### src/rtl/synapse_loader_if.sv
// Config handshake and spike/wx bus between the IO path and synapse_loader.
// master drives weights and spikes; slave returns ready/done/busy and the wx bus.
interface synapse_loader_if #(
   parameter int N_STAGE = 5
);
   localparam int N_SYN = 2**N_STAGE;

   logic                 cfg_start;
   logic                 cfg_valid;
   logic [1:0]           cfg_data;
   logic                 cfg_ready;
   logic                 cfg_done;
   logic                 busy;
   logic                 spike_valid;
   logic [N_SYN-1:0]     spike_in;
   logic [2*N_SYN-1:0]   wx;
   logic                 wx_valid;

   modport master (
      output cfg_start, cfg_valid, cfg_data, spike_valid, spike_in,
      input  cfg_ready, cfg_done, busy, wx, wx_valid
   );

   modport slave (
      input  cfg_start, cfg_valid, cfg_data, spike_valid, spike_in,
      output cfg_ready, cfg_done, busy, wx, wx_valid
   );
endinterface

### src/rtl/synapse_loader.sv
// Serial weight load into a shadow bank with atomic commit; spikes gated onto wx 1 edge later.
// cfg_ready only in LOAD (cfg_valid gaps stall indefinitely); spike path never stalls.
module synapse_loader #(
   parameter int N_STAGE = 5
) (
   input logic              clk,
   input logic              rst_n,
   synapse_loader_if.slave  bus
);
   localparam int N_SYN = 2**N_STAGE;
   localparam logic [N_STAGE-1:0] IDX_LAST = '1;

   typedef enum logic [1:0] {IDLE, LOAD, COMMIT} state_t;

   state_t                   state_q, state_d;
   logic [N_STAGE-1:0]       idx_q, idx_d;
   logic [N_SYN-1:0][1:0]    w_shadow_q;
   logic [N_SYN-1:0][1:0]    w_active_q;
   logic [2*N_SYN-1:0]       wx_q, wx_d;
   logic                     wx_valid_q;
   logic                     cfg_done_q;
   logic                     shadow_we;
   logic                     commit;

   always_comb begin
      state_d   = state_q;
      idx_d     = idx_q;
      shadow_we = 1'b0;
      commit    = 1'b0;
      case (state_q)
         IDLE: begin
            if (bus.cfg_start) begin
               idx_d   = '0;
               state_d = LOAD;
            end
         end
         LOAD: begin
            // A restart wins over a concurrent transfer, which is dropped.
            if (bus.cfg_start) begin
               idx_d = '0;
            end else if (bus.cfg_valid) begin
               shadow_we = 1'b1;
               idx_d     = idx_q + N_STAGE'(1);
               if (idx_q == IDX_LAST) begin
                  state_d = COMMIT;
               end
            end
         end
         COMMIT: begin
            commit  = 1'b1;
            state_d = IDLE;
         end
         default: state_d = IDLE;
      endcase
   end

   always_comb begin
      wx_d = '0;
      for (int k = 0; k < N_SYN; k++) begin
         wx_d[2*k +: 2] = bus.spike_in[k] ? w_active_q[k] : 2'b00;
      end
   end

   always_ff @(posedge clk or negedge rst_n) begin
      if (!rst_n) begin
         state_q    <= IDLE;
         idx_q      <= '0;
         w_shadow_q <= '0;
         w_active_q <= '0;
         wx_q       <= '0;
         wx_valid_q <= 1'b0;
         cfg_done_q <= 1'b0;
      end else begin
         state_q    <= state_d;
         idx_q      <= idx_d;
         cfg_done_q <= commit;
         wx_valid_q <= bus.spike_valid;
         if (shadow_we) begin
            w_shadow_q[idx_q] <= bus.cfg_data;
         end
         // wx_d reads the pre-commit bank, so a spike on the commit edge sees old weights.
         if (commit) begin
            w_active_q <= w_shadow_q;
         end
         if (bus.spike_valid) begin
            wx_q <= wx_d;
         end
      end
   end

   assign bus.cfg_ready = (state_q == LOAD);
   assign bus.busy      = (state_q != IDLE);
   assign bus.cfg_done  = cfg_done_q;
   assign bus.wx        = wx_q;
   assign bus.wx_valid  = wx_valid_q;
endmodule

### src/flat_wrapper.sv
// flat-port wrapper written by rule: the top's interface ports become plain ports
module synapse_loader_flat 
#(
   parameter int N_STAGE = 5
)
  (clk, rst_n, bus_cfg_start, bus_cfg_valid, bus_cfg_data, bus_spike_valid, bus_spike_in, bus_cfg_ready, bus_cfg_done, bus_busy, bus_wx, bus_wx_valid);
  synapse_loader_if #(.N_STAGE(N_STAGE)) bus_i ();
  input logic clk;
  input logic rst_n;
  input wire logic [$bits(bus_i.cfg_start)-1:0] bus_cfg_start;
  input wire logic [$bits(bus_i.cfg_valid)-1:0] bus_cfg_valid;
  input wire logic [$bits(bus_i.cfg_data)-1:0] bus_cfg_data;
  input wire logic [$bits(bus_i.spike_valid)-1:0] bus_spike_valid;
  input wire logic [$bits(bus_i.spike_in)-1:0] bus_spike_in;
  output wire logic [$bits(bus_i.cfg_ready)-1:0] bus_cfg_ready;
  output wire logic [$bits(bus_i.cfg_done)-1:0] bus_cfg_done;
  output wire logic [$bits(bus_i.busy)-1:0] bus_busy;
  output wire logic [$bits(bus_i.wx)-1:0] bus_wx;
  output wire logic [$bits(bus_i.wx_valid)-1:0] bus_wx_valid;
  assign bus_i.cfg_start = bus_cfg_start;
  assign bus_i.cfg_valid = bus_cfg_valid;
  assign bus_i.cfg_data = bus_cfg_data;
  assign bus_i.spike_valid = bus_spike_valid;
  assign bus_i.spike_in = bus_spike_in;
  assign bus_cfg_ready = bus_i.cfg_ready;
  assign bus_cfg_done = bus_i.cfg_done;
  assign bus_busy = bus_i.busy;
  assign bus_wx = bus_i.wx;
  assign bus_wx_valid = bus_i.wx_valid;
  synapse_loader #(.N_STAGE(N_STAGE)) u_core (.clk(clk), .rst_n(rst_n), .bus(bus_i));
endmodule
### config.mk
export PLATFORM = ihp-sg13g2
export DESIGN_NAME = synapse_loader_flat
export DESIGN_NICKNAME = d
export VERILOG_FILES = /design/src/rtl/synapse_loader_if.sv /design/src/rtl/synapse_loader.sv /design/src/flat_wrapper.sv
export SDC_FILE = /design/constraint.sdc
export NUM_CORES = 1
export LEC_CHECK = 0
export BUFFER_PORTS_ARGS = -buffer_cell sg13g2_buf_2
export CORE_MARGIN = 20
export CORE_UTILIZATION = 57
export DETAILED_ROUTE_END_ITERATION = 6
export GPL_TIMING_DRIVEN = 0
export PLACE_DENSITY = 0.82
export SYNTH_ARGS = -nofsm -noshare
export SYNTH_HDL_FRONTEND = slang
export SYNTH_SLANG_ARGS = --single-unit
### constraint.sdc
create_clock -name clk -period 1.45 [get_ports clk]
set_clock_uncertainty 0.05 [all_clocks]
set_input_delay 0.0725 -clock clk [delete_from_list [all_inputs] [get_ports clk]]
set_output_delay 0.0725 -clock clk [all_outputs]
set_load 0.05 [all_outputs]
==> results.md, run 1 <==
- Vias in the first global route: 5997
- CTS tree: built
- Synth Instances: 641
- RR Endpoint: u_core.w_shadow_q[43]
- RSZ-0062 raised after global routing: false
- CP Data Required Time: 1570 ps
- RePlAce Congestion: 0.5418
- Least-Margin Pin Slew: 346.2 ps
- Yosys warns: 1
- Detailed Place HPWL: 20.92 mm
- Hold path start: bus_spike_valid
- Area Overhead vs Synth: 23.49%
- Cell internal pwr: 10.94 mW
- Fillers: 975
- First-pass detailed-route iteration total: 4
- Peak VDD IR: 13630 µV
- Synth cell types: 28
- FF+latch count, synth: 201
- Die X: 201.8 µm
- Register area share after synthesis: 66.01%
- Final slew viol count: 0
- Total Nets Final: 920
- First-pass GRT wire length: 43.68 mm
- Power share of the clock group: 36.8%
- Status: finished clean
- Die area: 40710 µm²
- Startpoint types: flop
- Net Sw Frac: 14.20%
- Worst-path clk slew: 30 ps
- # IOs: 107
- Core Area: 25600 µm²
- Worst hold endpoint: u_core.bus.wx[1]
- Via/cell ratio: 6.332
- Max FO, Critical Path: 8
- Post-synthesis area per instance: 23.27 µm²
- Worst R2R Setup Slack: 80 ps
- GRT Overall Usage: 9.051%
- Share of cells above drive strength 1: 22.31%
- Initial antenna violation count: 0
- Vias post-DR: 5591
- Depth of the CTS H-tree: 2
- Initial Util: 58.26%
- Final period utilization: 94.51%
- Largest net degree at the start of global routing: 11
- Final min period: 1370 ps
- RR Startpoint: u_core.state_q[1]
- Slew margin rel.: 86.19%
- Seq pwr share: 60.1%
- CTS max path bufs: 3
- Final WS setup: 79.62 ps
- Switching Power: 1.811 mW
- CTS Buf Count: 31
- Hold Path Class: in -> reg
- Pwr Density: 692.3 nW/µm²
- Worst skew pair latency: 290 ps
- Die height: 201.8 µm
- Fmax: 729.7 MHz
- Mapped Area: 14920 µm²
- R2R depth: 7
- FP Rows: 42
- Max-Cap Viols: 0
- Predominant post-synthesis flop cell: dfrbpq_1
- Post-Route WL: 28.17 mm
- Root Driver: buf_8
- Gr ovfl total: 0
- Final hold vios: 0
- ANT nets after route: 0
- Ant diodes: 0
- Remaining DRCs: 0
- Dpl ws: -206.6 ps
- Kind of critical path: reg -> reg
- Routed len/inst: 31.90 µm
- Logic pwr share: 3.1%
- Total clock sinks: 201
- Final setup viols: 0
- Starting DRT DRC Count: 267
- Syn Nets: 680
- Worst Setup SP: u_core.state_q[1]
- Max-fanout violation count: 0
- Setup crit end kind: flop
- PortBufs: 104
- Final core occ: 71.94%
- # Taps: 0
- Lkg Pwr: 611.2 nW
- Hold path depth: 4
- Worst EP arrival: 1490 ps
power groups by stage:
stage / Sequential [mW] / Combinational [mW] / Clock [mW]
CTS: 7.66 / 0.392 / 4.70
global placement: 7.75 / 0.267 / 0
detailed placement: 7.72 / 0.322 / 0
finish: 7.66 / 0.395 / 4.70
global route: 7.66 / 0.428 / 4.89
floorplan: 7.71 / 0.128 / 0
worst max path at each step:
stage | endpoint | slack (ps) | cells past startpoint
2_1_floorplan | u_core.w_shadow_q[40] | 370 | 5
3_3_place_gp | u_core.w_active_q[50] | -1140 | 1
3_5_place_dp | u_core.w_active_q[55] | -210 | 6
4_1_cts | u_core.w_shadow_q[40] | 3 | 6
5_1_grt | u_core.w_active_q[40] | 5 | 6
6_report | u_core.w_shadow_q[43] | 80 | 7
area by class of cell:
| cell class | instances | area, µm² | share of cell area, % |
|---|---|---|---|
| Inverter | 69 | 388.3 | 2.108 |
| Multi-Input combinational cell | 330 | 4298 | 23.34 |
| Timing Repair Buffer | 207 | 2065 | 11.21 |
| Sequential cell | 201 | 9847 | 53.46 |
| Buffer | 41 | 382.8 | 2.078 |
| Clock buffer | 34 | 1433 | 7.782 |
| Clock inverter | 1 | 5.443 | 0.02955 |
synthesized netlist by cell type (2+ instances only):
| library cell | count | share of area (%) |
|---|---|---|
| a21o_1 | 4 | 0.34 |
| a21oi_1 | 5 | 0.30 |
| buf_1 | 25 | 1.2 |
| buf_2 | 9 | 0.55 |
| buf_4 | 5 | 0.49 |
| buf_8 | 2 | 0.32 |
| dfrbpq_1 | 201 | 66 |
| inv_1 | 68 | 2.5 |
| mux2_1 | 128 | 16 |
| nand2_1 | 8 | 0.39 |
| nand2_2 | 3 | 0.22 |
| nand2b_2 | 6 | 0.58 |
| nand3_1 | 70 | 4.3 |
| nor2_2 | 19 | 1.4 |
| nor2b_1 | 2 | 0.12 |
| nor3_1 | 3 | 0.18 |
| nor3_2 | 3 | 0.33 |
| nor4_2 | 2 | 0.29 |
| o21ai_1 | 67 | 4.1 |
| or2_1 | 2 | 0.12 |
| or4_1 | 2 | 0.19 |
critical path: stages, from the launching register on:
cell and delay (ps):
dfrbpq_1 210, nand2b_2 130, buf_8 80, buf_2 140
or4_1 220, buf_4 120, nor2_2 90, mux2_1 200
state kept, by name (all words and copies together), names as in the netlist:
signal and cells:
u_core.bus.wx 64, u_core.w_active_q 64, u_core.bus.cfg_done 1, u_core.w_shadow_q 64, u_core.bus.wx_valid 1, u_core.idx_q 5, u_core.state_q 2
through the flow:
step / area [µm²] / total power [mW] / std cells / hold WS, ps / TNS [ps]
floorplan: 14920 / 7.842 / 641 / 54.73 / 0
global placement: 15860 / 8.021 / 745 / 123.8 / -222510
detailed placement: 16320 / 8.043 / 809 / 133.1 / -4636
CTS: 18380 / 12.75 / 881 / 1.918 / 0
global route: 18420 / 12.98 / 883 / 22.11 / 0
finish: 18420 / 12.75 / 883 / 16.16 / 0
logic make-up after synthesis:
family	Yosys count	share of synthesized area, %
compound gates	76	4.720
buf+inv	110	5.170
simple gates	125	8.430
xor+xnor	1	0.09731
flops	201	66.01
mux	128	15.57
cells in the final DEF (no fill, tap or decap), drive strengths merged:
cell,Yosys,final
dfrbpq,201,201
nor3,6,6
and3,1,1
mux2,128,128
nor4,2,2
and2,1,1
nand4,1,1
dlygate4sd3,0,36
nand3b,1,1
buf,41,246
xnor2,1,1
a21o,4,4
nand3,70,70
or2,2,2
nor2b,2,2
or4,2,2
nand2,11,11
o21ai,67,67
nand2b,6,6
nor2,20,20
a21oi,5,5
inv,69,70
metal layers:
metal   share of wire, %  wire length, µm  vias up  global-route usage [%]
Metal1                 -                -     2826                       -
Metal2                55            15450     2656                   23.47
Metal3                42            11930      109                   13.72
Metal4               2.8              784        0                  0.1291
Metal5                 0                0        -                0.008435
timing repair:
action | CTS | global route
hold buffers | 36 | 0
pin swaps | 1 | 1
setup buffers | 1 | 1
gates resized for setup | 5 | 4
cloned | 0 | 0
setup endpoints to repair | 46 | 44
endpoints found under the hold margin | 70 | 0
Power figures use the tool's default switching activity.
==> inputs of run 2 (changes only) <==
- REMOVE_ABC_BUFFERS: unset -> 1
==> run 2 against run 1 <==
  * Global-route usage decreased by 0.37 points
  * Non-clock buffer count is 22 lower
  * Hold slack better by 26 ps
  * First-iteration DRC count is 14% lower
  * Combinational power is 8.4% lower
  * Register-to-register slack about the same
  * Sequential cell count unchanged
  * Highest routed layer unchanged
  * Worst setup slack lost 13 ps
  * Via count is 3.5% lower
  * Utilization decreased by 1.1 points
  * Clock-buffer cell count unchanged
  * Critical path type unchanged
  * Largest cell class unchanged
==> results.md, run 2 (same netlist as run 1, synthesis figures left out) <==
- Status: finished clean
- Initial Util: 58.26% (unchanged)
- Setup crit end kind: flop
- Kind of critical path: reg -> reg
- Final hold vios: 0 (unchanged)
- R2R depth: 5 (-2)
- Root Driver: buf_8
- First-pass GRT wire length: 41.71 mm (-4.5%)
- Largest net degree at the start of global routing: 9 (-2)
- Die area: 40710 µm² (unchanged)
- Final core occ: 70.82% (-1.1 points)
- Ant diodes: 0 (unchanged)
- Share of cells above drive strength 1: 21.02% (-1.3 points)
- Initial antenna violation count: 0 (unchanged)
- # Taps: 0 (unchanged)
- Fmax: 722.8 MHz (-0.95%)
- # IOs: 107 (unchanged)
- FP Rows: 42 (unchanged)
- Starting DRT DRC Count: 230 (-14%)
- Max-Cap Viols: 0 (unchanged)
- Detailed Place HPWL: 20.18 mm (-3.5%)
- Startpoint types: flop
- Vias post-DR: 5394 (-3.5%)
- Final slew viol count: 0 (unchanged)
- Worst-path clk slew: 30 ps (about the same)
- Worst EP arrival: 1500 ps (about the same)
- Die X: 201.8 µm (unchanged)
- Total Nets Final: 898 (-2.4%)
- Routed wl Metal4: 348 µm (-56%)
- RR Startpoint: u_core.state_q[1]
- Routing usage on Metal2: 22.64% (-0.83 points)
- Commonest non-fill, non-tap cell in the layout: dfrbpq_1
- Die height: 201.8 µm (unchanged)
- Max-fanout violation count: 0 (unchanged)
- Hold path start: bus_cfg_valid
- Slew margin rel.: 85.00% (-1.2 points)
- Final setup viols: 0 (unchanged)
- Metal2 WL: 15.23 mm (-1.4%)
- Most frequent cells in the layout: dfrbpq_1 (201), mux2_1 (128), buf_2 (110)
- Least-Margin Pin Slew: 376.2 ps (+29.99 ps)
- GR peak layer: Metal2
- Depth of the CTS H-tree: 2 (unchanged)
- CTS tree: built
- ANT nets after route: 0 (unchanged)
- Routed len/inst: 31.19 µm (-2.2%)
- Metal3 WL: 11.28 mm (-5.5%)
- Total clock sinks: 201 (unchanged)
- Dpl ws: -237.9 ps (-31.28 ps)
- GRT Overall Usage: 8.676% (-0.37 points)
- Worst skew pair latency: 290 ps (about the same)
- Vias in the first global route: 5806 (-3.2%)
- Max FO, Critical Path: 8 (unchanged)
- CTS Buf Count: 31 (unchanged)
- Remaining DRCs: 0 (unchanged)
- Worst R2R Setup Slack: 70 ps (about the same)
- Via/cell ratio: 6.265 (-1.1%)
- CP Data Required Time: 1570 ps (about the same)
- Core Area: 25600 µm² (unchanged)
- First-pass detailed-route iteration total: 4 (unchanged)
- Peak VDD IR: 10310 µV (-24%)
- RePlAce Congestion: 0.5302 (-2.1%)
- Hold path depth: 4 (unchanged)
- RSZ-0062 raised after global routing: false
- Final min period: 1383 ps (+13.10 ps)
- GR Layer Usage Metal3: 13.14% (-0.57 points)
- Lkg Pwr: 615.0 nW (+0.62%)
- Final WS setup: 66.52 ps (-13.10 ps)
- Pwr Density: 701.7 nW/µm² (+1.4%)
- Gr ovfl total: 0 (unchanged)
- PortBufs: 106 (+1.9%)
- Hold Path Class: in -> reg
- CTS max path bufs: 3 (unchanged)
- Area Overhead vs Synth: 21.57%
- Final period utilization: 95.41% (+0.90 points)
- Post-Route WL: 26.86 mm (-4.7%)
- RR Endpoint: u_core.w_shadow_q[24]
- Worst hold endpoint: u_core.idx_q[0]
- GR Util Metal4: 0% (-0.13 points)
## run 2: cell types whose count changed in the layout (fill, tap and decap cells not counted), sizes merged
| cell | change |
|---|---|
| dlygate4sd3 | -3 |
| buf | -19 |
## run 2: per-stage QoR
step | area (µm²) | hold slack, ps | setup TNS [ps] | power [mW] | cells
6_report | 18130 | 42.28 | 0 | 12.72 | 861
5_1_grt | 18130 | 34.25 | 0 | 12.98 | 861
4_1_cts | 18110 | 25.82 | 0 | 12.76 | 860
3_5_place_dp | 16100 | 196.8 | -4086 | 8.029 | 790
3_3_place_gp | 15500 | 194.9 | -358790 | 7.989 | 706
2_1_floorplan | 14530 | 54.73 | -85080 | 7.791 | 600
## run 2: power by group
part | internal [mW] | switching, mW | total [mW]
clock | 3.14 | 1.56 | 4.70
combinational | 0.157 | 0.205 | 0.362
sequential | 7.62 | 0.0399 | 7.66
## run 2: how the worst max path moves through the flow
stage / start / endpoint / slack, ps / cells past startpoint
after CTS: u_core.state_q[1] / u_core.w_active_q[29] / 10 / 6
after detailed placement: u_core.state_q[1] / u_core.w_shadow_q[5] / -240 / 5
after global placement: u_core.state_q[1] / u_core.w_active_q[7] / -2120 / 2
final: u_core.state_q[1] / u_core.w_shadow_q[24] / 70 / 5
after floorplan: u_core.state_q[1] / u_core.w_active_q[0] / -1310 / 2
after global routing: u_core.state_q[1] / u_core.w_shadow_q[58] / 9 / 5
## run 2: area by class of cell
class	count	area (µm²)
flip-flops and latches	201	9847
fillers	1036	7472
multi-input cells	330	4298
repair buffers	226	2161
clock buffers	34	1433
inverters	69	388.3
clock inverters	1	5.443
## run 2: timing repair
item,in CTS,in global routing
hold endpoints to repair,65,0
hold buffers,33,0
pin swaps,0,2
gates resized for setup,2,3
setup endpoints to repair,24,24
setup buffers,2,1
## run 2: routing by layer
metal / part of all wire [%] / vias up
Metal1: - / 2779
Metal2: 57 / 2539
Metal3: 42 / 76
Metal4: 1.3 / 0
Metal5: 0 / -
## run 2: critical path, stage by stage, from the launching register on
cell and delay, ps:
dfrbpq_1 190, nand2b_2 160, buf_1 180, or4_1 340
nor2_2 130, mux2_1 200
==> inputs of run 3 (changes only) <==
- SETUP_SLACK_MARGIN: unset -> 0.1
==> run 3 against run 2 <==
  * Largest power group unchanged
  * Design area rose by 0.25%
  * Sequential share of layout area fell by 0.14 points
  * Via count barely moved
  * Worst setup slack improved by 91 ps
  * Register-to-register slack improved by 90 ps
  * Hold slack improved by 0.72 ps
  * Global-route usage barely moved
  * First-iteration DRC count rose by 3.9%
  * Clock-buffer cell count did not move
  * Sequential power barely moved
==> results.md, run 3 (same netlist as run 1, synthesis figures left out) <==
- Status: finished clean
- R2R depth: 5 (unchanged)
- Crit-path max cell delay: 330 ps (about the same)
- Reg area: 9847 µm² (unchanged)
- Lkg Pwr: 614.2 nW (-0.14%)
- CP Data Required Time: 1570 ps (about the same)
- Tot Pwr: 12.73 mW (about the same)
- CP cell instances: nand2b_2 -> buf_4 -> or4_2 -> nor2_2 -> mux2_1
- RR Endpoint: u_core.w_shadow_q[27]
- Hold Path Class: in -> reg
- Most frequent cells in the layout: dfrbpq_1 (201), mux2_1 (128), buf_2 (114)
- PortBufs: 106 (unchanged)
- RSZ-0062 raised after global routing: false
- First-pass detailed-route iteration total: 4 (unchanged)
- Via/cell ratio: 6.241 (-0.38%)
- Setup TNS: 0 ps (unchanged)
- Remaining DRCs: 0 (unchanged)
- Max-fanout violation count: 0 (unchanged)
- # IOs: 107 (unchanged)
- Final slew viol count: 0 (unchanged)
- Final setup viols: 0 (unchanged)
- Worst-path clk slew: 30 ps (about the same)
- RR Startpoint: u_core.state_q[1]
- Final period utilization: 89.11% (-6.3 points)
- Peak VDD IR: 10300 µV (about the same)
- Die area: 40710 µm² (unchanged)
- FP Rows: 42 (unchanged)
- Kind of critical path: reg -> reg
- CP top delay family: simple AND/OR/NAND/NOR gates
- Setup crit end kind: flop
- Final hold vios: 0 (unchanged)
- Worst EP arrival: 1410 ps (-90 ps)
- Post-Layout Cell Count: 864 (+0.35%)
- Area occupied by multi-input gates: 4300 µm² (about the same)
- # Taps: 0 (unchanged)
- Vias post-DR: 5392 (-0.037%)
- Total clock sinks: 201 (unchanged)
- Core Area: 25600 µm² (unchanged)
- CTS tree: built
- Worst hold endpoint: u_core.idx_q[0]
- Routed len/inst: 31.20 µm (about the same)
- Pwr Density: 700.3 nW/µm² (-0.20%)
- Slowest-stage cell, CP: or4_2
- Hold path depth: 4 (unchanged)
- Root Driver: buf_8
- Starting DRT DRC Count: 239 (+3.9%)
- Ant diodes: 0 (unchanged)
- GRT Overall Usage: 8.679% (about the same)
- Detailed Place HPWL: 20.18 mm (unchanged)
- Gr ovfl total: 0 (unchanged)
- Vias in the first global route: 5812 (+0.10%)
- CTS Buf Count: 31 (unchanged)
- Initial antenna violation count: 0 (unchanged)
- Post-Route WL: 26.96 mm (+0.38%)
- Final min period: 1292 ps (-91.43 ps)
- Depth of the CTS H-tree: 2 (unchanged)
- CTS max path bufs: 3 (unchanged)
- DP Cell Count: 790 (unchanged)
- Commonest non-fill, non-tap cell in the layout: dfrbpq_1
- Startpoint types: flop
- CP bufs+invs: 1 (unchanged)
- Max-Cap Viols: 0 (unchanged)
- Initial Util: 58.26% (unchanged)
- Worst R2R Setup Slack: 160 ps (+90 ps)
- Die X: 201.8 µm (unchanged)
- Fmax: 774.0 MHz (+7.1%)
- Fillers: 1027 (-0.87%)
- Slew margin rel.: 85.68% (+0.68 points)
- RePlAce Congestion: 0.5302 (unchanged)
- Total Nets Final: 901 (+0.33%)
- Die height: 201.8 µm (unchanged)
- Area Overhead vs Synth: 21.87%
- ANT nets after route: 0 (unchanged)
- Worst skew pair latency: 290 ps (about the same)
- Hold path start: bus_cfg_valid
- Largest net degree at the start of global routing: 9 (unchanged)
- First-pass GRT wire length: 41.72 mm (about the same)
- Max FO, Critical Path: 8 (unchanged)
- Share of cells above drive strength 1: 21.76% (+0.74 points)
- Least-Margin Pin Slew: 359.2 ps (-17.01 ps)
## run 3: worst max path at each step
stage                      startpoint                    end  cells past startpoint
global placement    u_core.state_q[1]   u_core.w_active_q[7]                      2
finish              u_core.state_q[1]  u_core.w_shadow_q[27]                      5
global route          u_core.idx_q[2]  u_core.w_shadow_q[52]                      5
floorplan           u_core.state_q[1]   u_core.w_active_q[0]                      2
detailed placement  u_core.state_q[1]   u_core.w_shadow_q[5]                      5
CTS                 u_core.state_q[1]  u_core.w_shadow_q[58]                      5
## run 3: layout make-up
type | count | area share [%]
clock buffers | 34 | 7.885
clock inverters | 1 | 0.02994
inverters | 69 | 2.136
multi-input cells | 330 | 23.66
flip-flops and latches | 201 | 54.17
repair buffers | 229 | 12.13
## run 3: routing by layer
metal	track usage [%]	routed length [µm]	part of all wire (%)	vias to the layer above
Metal4	0	318	1.2	2
Metal2	22.66	15350	57	2534
Metal5	0	4	0.015	-
Metal3	13.14	11290	42	73
Metal1	-	-	-	2783
## run 3: repair_timing
action,in CTS,in global routing
pin swaps,4,3
hold endpoints to repair,65,0
setup buffers,4,2
hold buffers,33,0
setup endpoints to repair,56,51
gates resized for setup,5,6
## run 3: power by group
part           internal, mW  total (mW)  switching (mW)
logic                 0.159       0.365           0.206
registers              7.62        7.66          0.0397
clock network          3.14        4.70            1.56
## run 3: tightest hold or removal path, stage by stage
cell      delay (ps)
buf_2             80
nand2b_2          70
nor3_1            50
a21o_1            80
## run 3: stage by stage
step,cell area [µm²],hold slack (ps),utilization [%],setup WS (ps)
after floorplan,14530,54.73,-,-1309
after global placement,15500,194.9,60.52,-2120
after detailed placement,16100,196.8,62.90,-237.9
after CTS,18130,26.28,70.83,101.2
after global routing,18180,35.08,71.00,98.85
final,18180,43.00,71.00,158.0
